<file path="src/rtl/clk_div_pkg.sv">
// Shared types and constants for the clock-divider configuration sequencer.
// Prescale map constants are used only when CLK_DIV_PRESCALE_MAP_EN is defined.
package clk_div_pkg;

    typedef enum logic [2:0] {
        IDLE,
        RUN,
        DRAIN,
        LOAD,
        SETTLE
    } state_e;

    localparam int RESET_RATIO = 1;

    localparam int PRESCALE_CODE_32 = 32;
    localparam int PRESCALE_CODE_16 = 16;
    localparam int PRESCALE_CODE_8  = 8;
    localparam int PRESCALE_CODE_4  = 4;

    localparam int MAP_RATIO_32 = 1;
    localparam int MAP_RATIO_16 = 2;
    localparam int MAP_RATIO_8  = 4;
    localparam int MAP_RATIO_4  = 8;

endpackage

</file>
<file path="src/rtl/clk_div_cfg_decode.sv">
// Combinational legality check and ratio decode for a configuration request.
// Raw ratio by default; UART prescale-code mapping when CLK_DIV_PRESCALE_MAP_EN is defined.
module clk_div_cfg_decode
    import clk_div_pkg::*;
#(
    parameter int MAX_RATIO = 10,
    parameter int RATIO_BIT = $clog2(MAX_RATIO) + 1,
    parameter int CFG_BIT   = 6
) (
    input  logic [CFG_BIT-1:0]   i_cfg_data,
    output logic                 o_legal,
    output logic [RATIO_BIT-1:0] o_ratio
);

`ifdef CLK_DIV_PRESCALE_MAP_EN
    int mapped;

    // Unknown codes map to 0, which doubles as the illegal marker.
    always_comb begin
        mapped = 0;
        case (i_cfg_data)
            CFG_BIT'(PRESCALE_CODE_32): mapped = MAP_RATIO_32;
            CFG_BIT'(PRESCALE_CODE_16): mapped = MAP_RATIO_16;
            CFG_BIT'(PRESCALE_CODE_8):  mapped = MAP_RATIO_8;
            CFG_BIT'(PRESCALE_CODE_4):  mapped = MAP_RATIO_4;
            default:                    mapped = 0;
        endcase
        o_legal = (mapped != 0) && (mapped <= MAX_RATIO);
        o_ratio = RATIO_BIT'(mapped);
    end
`else
    always_comb begin
        o_legal = (i_cfg_data != '0) && (i_cfg_data <= CFG_BIT'(MAX_RATIO));
        o_ratio = RATIO_BIT'(i_cfg_data);
    end
`endif

endmodule

</file>
<file path="src/rtl/clk_div_cfg.sv">
// Configuration sequencer ahead of the clock divider: drains, reloads and settles on ratio change.
// Request format selected by CLK_DIV_PRESCALE_MAP_EN (prescale codes) or raw ratios when undefined.
module clk_div_cfg
    import clk_div_pkg::*;
#(
    parameter int MAX_RATIO     = 10,
    parameter int RATIO_BIT     = $clog2(MAX_RATIO) + 1,
    parameter int CFG_BIT       = 6,
    parameter int SETTLE_CYCLES = 4
) (
    input  logic                 i_ref_clk,
    input  logic                 i_rst,
    input  logic [CFG_BIT-1:0]   i_cfg_data,
    input  logic                 i_cfg_valid,
    input  logic                 i_run,
    output logic [RATIO_BIT-1:0] o_div_ratio,
    output logic                 o_clk_en,
    output logic                 o_busy,
    output logic                 o_cfg_err
);

    localparam int CNT_BIT = (RATIO_BIT + 1 > 4) ? RATIO_BIT + 1 : 4;
    localparam logic [CNT_BIT-1:0] SETTLE_CNT = CNT_BIT'(SETTLE_CYCLES);

    state_e               state_q, state_d;
    logic [CNT_BIT-1:0]   cnt_q, cnt_d;
    logic [RATIO_BIT-1:0] ratio_q, ratio_d;
    logic [RATIO_BIT-1:0] pend_q, pend_d;
    logic                 pend_vld_q, pend_vld_d;
    logic                 clk_en_q, clk_en_d;
    logic                 busy_q, busy_d;
    logic                 cfg_err_q, cfg_err_d;

    logic                 dec_legal;
    logic [RATIO_BIT-1:0] dec_ratio;
    logic                 accept;
    logic                 req_ok;
    logic                 req_bad;

    clk_div_cfg_decode #(
        .MAX_RATIO (MAX_RATIO),
        .RATIO_BIT (RATIO_BIT),
        .CFG_BIT   (CFG_BIT)
    ) u_decode (
        .i_cfg_data (i_cfg_data),
        .o_legal    (dec_legal),
        .o_ratio    (dec_ratio)
    );

    assign accept  = i_cfg_valid && ((state_q == IDLE) || (state_q == RUN));
    assign req_ok  = accept && dec_legal;
    assign req_bad = accept && !dec_legal;

    // Each counted phase lasts exactly its loaded count: exit on the cycle the counter reads 1.
    always_comb begin
        state_d    = state_q;
        cnt_d      = cnt_q;
        ratio_d    = ratio_q;
        pend_d     = pend_q;
        pend_vld_d = pend_vld_q;
        cfg_err_d  = cfg_err_q;

        if (req_ok) begin
            cfg_err_d  = 1'b0;
            pend_d     = dec_ratio;
            pend_vld_d = 1'b1;
        end else if (req_bad) begin
            cfg_err_d = 1'b1;
        end

        case (state_q)
            IDLE: begin
                if (req_ok) begin
                    state_d = LOAD;
                end else if (i_run) begin
                    state_d = SETTLE;
                    cnt_d   = SETTLE_CNT;
                end
            end
            RUN: begin
                if (req_ok || !i_run) begin
                    state_d = DRAIN;
                    cnt_d   = CNT_BIT'({ratio_q, 1'b0});
                end
            end
            DRAIN: begin
                if (cnt_q <= CNT_BIT'(1)) begin
                    cnt_d   = '0;
                    state_d = pend_vld_q ? LOAD : IDLE;
                end else begin
                    cnt_d = cnt_q - CNT_BIT'(1);
                end
            end
            LOAD: begin
                ratio_d    = pend_q;
                pend_vld_d = 1'b0;
                cnt_d      = SETTLE_CNT;
                state_d    = SETTLE;
            end
            SETTLE: begin
                if (cnt_q <= CNT_BIT'(1)) begin
                    cnt_d   = '0;
                    state_d = i_run ? RUN : IDLE;
                end else begin
                    cnt_d = cnt_q - CNT_BIT'(1);
                end
            end
            default: begin
                state_d = IDLE;
                cnt_d   = '0;
            end
        endcase

        clk_en_d = (state_d == RUN);
        busy_d   = (state_d == DRAIN) || (state_d == LOAD) || (state_d == SETTLE);
    end

    always_ff @(posedge i_ref_clk) begin
        if (i_rst) begin
            state_q    <= IDLE;
            cnt_q      <= '0;
            ratio_q    <= RATIO_BIT'(RESET_RATIO);
            pend_q     <= '0;
            pend_vld_q <= 1'b0;
            clk_en_q   <= 1'b0;
            busy_q     <= 1'b0;
            cfg_err_q  <= 1'b0;
        end else begin
            state_q    <= state_d;
            cnt_q      <= cnt_d;
            ratio_q    <= ratio_d;
            pend_q     <= pend_d;
            pend_vld_q <= pend_vld_d;
            clk_en_q   <= clk_en_d;
            busy_q     <= busy_d;
            cfg_err_q  <= cfg_err_d;
        end
    end

    assign o_div_ratio = ratio_q;
    assign o_clk_en    = clk_en_q;
    assign o_busy      = busy_q;
    assign o_cfg_err   = cfg_err_q;

endmodule

</file>
<file path="config.mk">
export PLATFORM = ihp-sg13g2
export DESIGN_NAME = clk_div_cfg
export DESIGN_NICKNAME = d
export VERILOG_FILES = /design/src/rtl/clk_div_pkg.sv /design/src/rtl/clk_div_cfg_decode.sv /design/src/rtl/clk_div_cfg.sv
export SDC_FILE = /design/constraint.sdc
export NUM_CORES = 1
export LEC_CHECK = 0
export BUFFER_PORTS_ARGS = -buffer_cell sg13g2_buf_2
export CELL_PAD_IN_SITES_DETAIL_PLACEMENT = 1
export CELL_PAD_IN_SITES_GLOBAL_PLACEMENT = 1
export CORE_MARGIN = 20
export CORE_UTILIZATION = 35
export DETAILED_ROUTE_END_ITERATION = 12
export GPL_TIMING_DRIVEN = 0
export HOLD_SLACK_MARGIN = 0.05
export PLACE_DENSITY = 0.66
export SYNTH_ARGS = -nofsm -noshare
export SYNTH_HDL_FRONTEND = slang
export SYNTH_HIERARCHICAL = 1
export SYNTH_SLANG_ARGS = --single-unit
</file>
<file path="constraint.sdc">
create_clock -name i_ref_clk -period 1.35 [get_ports i_ref_clk]
set_clock_uncertainty 0.2 [all_clocks]
set_input_delay 0.0675 -clock i_ref_clk [delete_from_list [all_inputs] [get_ports i_ref_clk]]
set_output_delay 0.0675 -clock i_ref_clk [all_outputs]
set_load 0.005 [all_outputs]
</file>
Word level (Yosys, flattened, before mapping)
Index checks and enable logic that the tools add are counted.
{"block": "op_classes", "n_lt_le_gt_ge": 2, "addsub": 1, "mux": 13, "n_eq_ne": 11, "reduce_logical": 16}
{"op": "two-way mux 6 bit", "count": 4}
{"op": "case mux 6 bit (4 select lines)", "count": 1}
{"op": "two-way mux 3 bit", "count": 5}
{"op": "case mux 3 bit (5 select lines)", "count": 1}
{"op": "equality test 3 x 2 -> 1 bit (second input constant)", "count": 4}
{"op": "equality test 3 x 1 -> 1 bit (second input constant)", "count": 2}
{"op": "equality test 3 bit (second input constant)", "count": 2}
{"op": "less-or-equal comparator 6 x 1 -> 1 bit (second input constant)", "count": 1}
{"op": "less-or-equal comparator 6 x 4 -> 1 bit (second input constant)", "count": 1}
{"op": "nonzero test 6 bit", "count": 1}
{"op": "OR reduction 2 bit", "count": 3}
{"op": "subtractor 6 x 1 -> 6 bit (second input constant)", "count": 1}
{"op": "logical AND 1 bit", "count": 4}
{"op": "logical OR 1 bit", "count": 4}
{"op": "!= test 2 bit (second input constant)", "count": 2}
{"op": "logical NOT 3 bit", "count": 1}
{"op": "AND reduction 3 bit", "count": 1}
{"op": "logical NOT 1 bit", "count": 2}
{"op": "two-way mux 2 bit", "count": 1}
{"op": "!= test 2 x 1 -> 1 bit (second input constant)", "count": 1}
{"op": "two-way mux 1 bit", "count": 1}
{"block": "word_totals", "word_cells": 51, "input_bits": 10, "regBits": 23}

Longest topological paths before layout
Gate-level depths: netlist of the first run.
{"block": "depth", "ltp_word": 10, "mapped_depth": 7}

By module
The synthesis of the first run kept the hierarchy.
{"module": "clk_div_cfg", "n_inst": 1, "cells_each": 134, "area_per_inst_um2": 2158.9}
{"module": "clk_div_cfg_decode", "n_inst": 1, "cells_each": 10, "area_per_inst_um2": 87.1}

Worst setup path before layout of the first run
No wires, ideal clock.
{"block": "synth_timing", "kind": "in2reg", "from": "in i_cfg_data[1]", "to": "reg cnt_q[0]", "cell_stages": 7, "t_arrival_ns": 0.895, "setup_ns": 0.122, "required_time_ns": 1.028, "path_slack_ns": 0.133, "path_cell_list": "a21o_1 a221oi_1 nand2_1 a21o_1 a21o_1 mux2_1 nor2_1"}
{"block": "synth_between", "elab_chain_len": 6}
{"element": "start, declared", "line": "clk_div_cfg.sv:13", "rtl": "input logic [CFG_BIT-1:0] i_cfg_data,"}
{"element": "less-or-equal comparator 6 x 4 -> 1 bit / nonzero test 6 bit (equally long branches)", "line": "clk_div_cfg_decode.sv:33", "rtl": "o_legal = (i_cfg_data != '0) && (i_cfg_data <= CFG_BIT'(MAX_RATIO));"}
{"element": "logical AND 1 bit (*)", "line": "clk_div_cfg_decode.sv:33"}
{"element": "via dec_legal", "line": "clk_div_cfg.sv:34", "rtl": "logic dec_legal;"}
{"element": "logical AND 1 bit (*)", "line": "clk_div_cfg.sv:51", "rtl": "assign req_ok = accept && dec_legal;"}
{"element": "logical OR 1 bit", "line": "clk_div_cfg.sv:81", "rtl": "if (req_ok || !i_run) begin"}
{"element": "!= test 2 x 1 -> 1 bit (no line)"}
{"element": "AND reduction 3 bit (no line) (*)"}
{"element": "end signal, assigned", "line": "clk_div_cfg.sv:130", "rtl": "cnt_q <= cnt_d;"}
{"element": "end, declared", "line": "clk_div_cfg.sv:26", "rtl": "logic [CNT_BIT-1:0] cnt_q, cnt_d;"}
The timed path passes the listed nets; every way through them passes the cells marked *.
A chain may end at the register's enable or synchronous reset.

Final worst setup path of the first run
{"block": "layout_timing", "from": "reg cnt_q[0]", "to": "reg cnt_q[4]"}
{"block": "layout_between", "elab_chain_len": 3}
{"element": "subtractor 6 x 1 -> 6 bit / less-or-equal comparator 6 x 1 -> 1 bit (equally long branches)"}
{"element": "two-way mux 6 bit (*)", "line": "clk_div_cfg.sv:87, clk_div_cfg.sv:101"}
{"element": "case mux 6 bit (4 select lines) (*)", "line": "clk_div_cfg.sv:71", "rtl": "case (state_q)"}
Every way passes the cells marked *; elsewhere a longest branch is shown, timed or not.

==> results of run 1 <==
==> per-layer routing <==
metal   vias to the layer above  track usage, %
Metal1                      627               -
Metal2                      522            12.8
Metal3                       12            6.88
Metal4                        0               0
Metal5                        -               0
==> cell families (layout without fill, tap and decap cells) <==
group | count (synthesis) | count (layout)
buffers and inverters | 12 | 57
other | 1 | 23
multiplexers | 2 | 2
AO/OA/AOI/OAI | 40 | 40
flip-flops | 23 | 23
AND/OR/NAND/NOR | 66 | 66
==> through the flow <==
| stage | cell area (um2) | setup slack (ps) | hold slack, ps | TNS (ps) |
|---|---|---|---|---|
| 2_1_floorplan | 2410 | 133 | -73.1 | 0 |
| 3_3_place_gp | 2560 | -78.1 | 55.4 | -416 |
| 3_5_place_dp | 2600 | -123 | 58.4 | -824 |
| 4_1_cts | 2850 | 15.5 | 103 | 0 |
| 5_1_grt | 2940 | -5.13 | 120 | -8.83 |
| 6_report | 2940 | 52.8 | 96.0 | 0 |
==> worst max-delay path, delay by kind of cell (launching register included) <==
kind / cells / cell delay (ps)
and+or+nand+nor: 3 / 580
AOI/OAI and AO/OA: 2 / 190
DFF: 1 / 220
==> cell usage in the layout (no fill, tap or decap), types with 6 or more instances in the layout <==
| master | count |
|---|---|
| nor2_1 | 7 |
| buf_1 | 15 |
| buf_2 | 22 |
| dfrbpq_1 | 21 |
| buf_4 | 6 |
| nand2_1 | 20 |
| a21o_1 | 7 |
| nor3_1 | 6 |
| o21ai_1 | 7 |
| tiehi | 23 |
| nor2b_1 | 7 |
| dlygate4sd3_1 | 8 |
| a21oi_1 | 18 |
==> state kept, by name (all words and copies together) (netlist names) <==
register,count
cnt_q,6
o_div_ratio,5
pend_q,5
state_q,3
o_busy,1
o_cfg_err,1
o_clk_en,1
pend_vld_q,1
==> final timing paths <==
path         startpoint   endpoint  slack, ps  cells after the start
max reg2reg    cnt_q[0]   cnt_q[4]         50                      5
min           o_cfg_err  o_cfg_err        100                      2
min reg2reg   o_cfg_err  o_cfg_err        100                      2
max            cnt_q[0]   cnt_q[4]         50                      5
==> power groups by stage <==
stage	Combinational, mW	Clock [mW]	Sequential, mW
6_report	0.238	0.285	0.977
5_1_grt	0.262	0.327	0.978
4_1_cts	0.214	0.300	0.975
3_5_place_dp	0.193	0	0.987
3_3_place_gp	0.180	0	0.992
2_1_floorplan	0.131	0	0.987
==> cell type report <==
type / count / share of cell area [%]
timing repair buffer: 40 / 14.7
clock inverter: 1 / 0.185
multi-input combinational: 108 / 35.9
buffer: 8 / 2.04
inverter: 3 / 0.617
tie: 23 / 5.68
sequential: 23 / 38.4
clock buffer: 5 / 2.47
==> what timing repair did <==
item / 4_1_cts / 5_1_grt
setup buffers: 2 / 8
hold endpoints to repair: 14 / 0
pin swaps: 2 / 5
gates resized for setup: 5 / 12
hold buffers: 9 / 0
cloned: 0 / 0
endpoints found under the setup margin: 12 / 15
==> out/metrics.csv, run 1 <==
metric;value;unit
drv_fanout;0;
synth-compound-area-share;18.4;%
setup_violations;0;
arrival;1170;ps
design.portCount;18;
slew_headroom;89.5;%
seq_area;1130;um2
grt_max_degree;9;
dr.pass1.iters;4;
multi_input_area;1060;um2
ir_drop;2240;uV
wl_metal3;1910;um
cts_max_path_buffers;2;
synth-simple-area-share;25.7;%
antenna_found_initial;0;
cp_slowest_cell;nor4_1;
synthCells;144;
place_congestion;0.503;
synth_comb_area_leader;simple AND/OR/NAND/NOR gates;
drive_above_1_share;20.4;%
sequentialPowerShare;65.1;%
post-route-drc-count;0;
ys_seq_area_share;50.2;%
finalCriticalPeriod;1300;ps
wl_metal2;2920;um
internal_power;1.21;mW
grt_overflow;0;
die_w;120;um
cap_violations;0;
muxShareOfSynthArea;1.62;%
antenna_cells;0;
p_clk_share;19.0;%
timing.final.crit_share;96.1;%
netlist_area;2250;um2
ys_types;29;
metal4_length;53;um
netlist_top_cells_count;dfrbpq_1 (23), nand2_1 (23), a21oi_1 (18);
startpoint_type;register;
finalPower;1.50;mW
synth_top_flop_cell;dfrbpq_1;
drt.antenna.violating_nets;0;
wl;4870;um
numPortBuffers;17;
worstPathCellList;nor4_1 -> nor2b_1 -> a22oi_1 -> nor3_1 -> a21o_1;
wire_per_inst;23.1;um
final_util;48.8;%
highest_layer;Metal4;
synth-seq-cells;23;
end_kind;register;
switching_share;19.2;%
area_growth;30.9;%
die_h;120;um
vias;1161;
power_switching;0.288;mW
drt_iter0_drc;37;
netlist.area_leader.share;50.2;%
num-nets-final;222;
leakagePower;185;nW
synthTopCellsByArea;dfrbpq_1 (50%), nand2_1 (7.4%), a21oi_1 (7.3%);
min_path_type;reg -> reg;
initial_core_util;37.3;%
tritoncts;done;
drv_slew;0;
critical_path_class;reg -> reg;
cts.clk_slew.worst_paths;40;ps
status;completed;
grt_pass1_wl;7530;um
grt_pass1_vias;1217;
fin_cells;211;
dp.cells;188;
timing.fmax;771;MHz
pwr-share-comb;15.8;%
synth_top_cell_by_area;dfrbpq_1;
synth-xor-area-share;0;%
power.density;510;nW/um2
cts.sinks;23;
cts-root-buf;buf_4;
h-tree-depth;2;
final_hold_viol_count;0;
required;1230;ps
worst_pin_slew;264;ps
yosysWarnings;4;
num_rows;20;
clock_latency;190;ps
core_area;6020;um2
slowest_delay;270;ps
syn_avg_cell_area;15.6;um2
grt_usage;4.73;%
dieArea;14400;um2
viasPerCell;5.50;
nWellTaps;0;
hpwl;3550;um
nFillCells;441;
crit_fanout;5;
cts_inserted_buffers;5;
No activity file was read; power rests on OpenSTA's default activity.
==> inputs of run 2 (changes only) <==
==> constraint.sdc (replaced) <==
create_clock -name i_ref_clk -period 1.5 [get_ports i_ref_clk]
set_clock_uncertainty 0.2 [all_clocks]
set_input_delay 0.075 -clock i_ref_clk [delete_from_list [all_inputs] [get_ports i_ref_clk]]
set_output_delay 0.075 -clock i_ref_clk [all_outputs]
set_load 0.005 [all_outputs]
==> out/metrics.csv, run 2 (synthesis gave the netlist of run 1 again) <==
metric;value;unit;change
drv_slew;0;;unchanged
wl;4590;um;was 4870 um
antenna_cells;0;;unchanged
dr.pass1.iters;4;;unchanged
power.density;469;nW/um2;was 510 nW/um2
cts_max_path_buffers;2;;unchanged
min_to;o_cfg_err;;unchanged
status;completed;;unchanged
worstPathCellList;buf_1 -> nand2b_2 -> a221oi_1 -> buf_2 -> buf_1 -> a22oi_1 -> nor3_1 -> a21o_1;;was nor4_1 -> nor2b_1 -> a22oi_1 -> nor3_1 -> a21o_1
h-tree-depth;2;;unchanged
dieArea;14400;um2;unchanged
antenna_found_initial;0;;unchanged
arrival;1270;ps;was 1170 ps
worst_pin_slew;275;ps;was 264 ps
cp_slowest_cell;dfrbpq_1;;was nor4_1
cts.sinks;23;;unchanged
final_hold_viol_count;0;;unchanged
grt_pass1_wl;7350;um;was 7530 um
wire_per_inst;22.5;um;was 23.1 um
hold_start;o_cfg_err;;unchanged
startpoint_type;register;;unchanged
end_kind;register;;unchanged
die_w;120;um;unchanged
layout_common_cells;nand2_1 (23), dfrbpq_1 (23), tiehi (23);;was tiehi (23), buf_2 (22), dfrbpq_1 (21)
grt_overflow;0;;unchanged
cts.clk_slew.worst_paths;40;ps;about the same
final_util;46.9;%;was 48.8%
crit_family;buffers and inverters;;was simple AND/OR/NAND/NOR gates
slowest_delay;180;ps;was 270 ps
grt_pass1_vias;1187;;was 1,217
hold_depth;2;;unchanged
r2r-end;cnt_q[4];;unchanged
area_growth;25.8;%;was 30.9%
nWellTaps;0;;unchanged
grt_max_degree;9;;unchanged
required;1380;ps;was 1230 ps
core_area;6020;um2;unchanged
slew_headroom;89.0;%;was 89.5%
critical_path_class;reg -> reg;;unchanged
final.setup.tns;0;ps;unchanged
cts-root-buf;buf_4;;unchanged
design.portCount;18;;unchanged
crit_cells;8;;was 5
grt_usage;4.64;%;was 4.73%
vias;1104;;was 1,161
rsz0062_at_grt;false;;
place_congestion;0.503;;unchanged
timing.final.crit_share;92.6;%;was 96.1%
tritoncts;done;;unchanged
leakagePower;191;nW;was 185 nW
cts_inserted_buffers;5;;unchanged
die_h;120;um;unchanged
clock_latency;190;ps;about the same
post-route-drc-count;0;;unchanged
nFillCells;446;;was 441
reg2reg_slack;110;ps;was 50 ps
holdWs;94.7;ps;was 96.0 ps
num_rows;20;;unchanged
setup_violations;0;;unchanged
largest_reg_flops;6;;unchanged
drt.antenna.violating_nets;0;;unchanged
drt_iter0_drc;41;;was 37
viasPerCell;5.41;;was 5.50
crit_top_cell;buf_1;;
cap_violations;0;;unchanged
timing.fmax;720;MHz;was 771 MHz
drv_fanout;0;;unchanged
numPortBuffers;17;;unchanged
ir_drop;2760;uV;was 2240 uV
hpwl;3550;um;unchanged
initial_core_util;37.3;%;unchanged
drive_above_1_share;14.7;%;was 20.4%
rr_startpoint;state_q[2];;was cnt_q[0]
min_path_type;reg -> reg;;unchanged
r2r_cells;8;;was 5
num-nets-final;215;;was 222
max_flop_register;cnt_q;;unchanged
crit_fanout;8;;was 5
cp_num_buf_inv;3;;was 0
finalCriticalPeriod;1390;ps;was 1300 ps
==> run 2: cell types whose count changed in the layout (fill, tap and decap cells not counted), sizes merged <==
cell         change
buf              -6
dlygate4sd2      -1
==> run 2: worst max-delay path by stage <==
stage / startpoint / to
detailed placement: state_q[2] / cnt_q[2]
finish: state_q[2] / cnt_q[4]
floorplan: i_cfg_data[1] / cnt_q[0]
global route: state_q[1] / pend_q[1]
global placement: i_cfg_data[1] / cnt_q[0]
CTS: state_q[2] / cnt_q[2]
==> run 2: report_power, final <==
group          switching, mW  internal [mW]  total (mW)
registers             0.0130          0.864       0.877
logic                  0.103         0.0875       0.191
clock network          0.131          0.125       0.256
total                  0.248           1.08        1.32
==> run 2: cell type report <==
| type | instances | area (um2) | share of cell area (%) |
|---|---|---|---|
| Tie cell | 23 | 167 | 5.91 |
| Buffer | 9 | 67.1 | 2.38 |
| Clock inverter | 1 | 5.44 | 0.193 |
| Multi-Input combinational cell | 108 | 1030 | 36.5 |
| Inverter | 3 | 18.1 | 0.642 |
| Clock buffer | 5 | 72.6 | 2.57 |
| Sequential cell | 23 | 1130 | 39.9 |
| Timing Repair Buffer | 32 | 337 | 11.9 |
==> run 2: worst reg2reg max path, stage delays in order, from the launching register on <==
cell      delay, ps
dfrbpq_1        180
buf_1           140
nand2b_2        160
a221oi_1        140
buf_2           130
buf_1            70
a22oi_1          60
nor3_1           90
a21o_1           90
==> run 2: layer usage <==
layer / part of all wire [%] / GRT usage (%) / routed length [um] / up-vias
Metal5: 0 / 0 / 0 / -
Metal4: 0.74 / 0 / 34 / 0
Metal3: 40 / 6.83 / 1840 / 9
Metal2: 59 / 12.4 / 2710 / 484
Metal1: - / - / - / 611
==> run 2: stage by stage <==
stage | total power, mW | instances | setup slack [ps] | instance area (um2)
6_report | 1.32 | 204 | 111 | 2830
3_3_place_gp | 1.06 | 183 | 64.4 | 2560
5_1_grt | 1.39 | 204 | 1.35 | 2830
3_5_place_dp | 1.06 | 188 | 26.6 | 2600
2_1_floorplan | 1.01 | 166 | 276 | 2410
4_1_cts | 1.33 | 202 | 13.4 | 2810
==> run 2: what timing repair did <==
| item | CTS | global route |
|---|---|---|
| endpoints found under the hold margin | 14 | 0 |
| hold buffers | 8 | 0 |
| endpoints found under the setup margin | 0 | 4 |
| gates resized for setup | 0 | 1 |
| setup buffers | 0 | 2 |
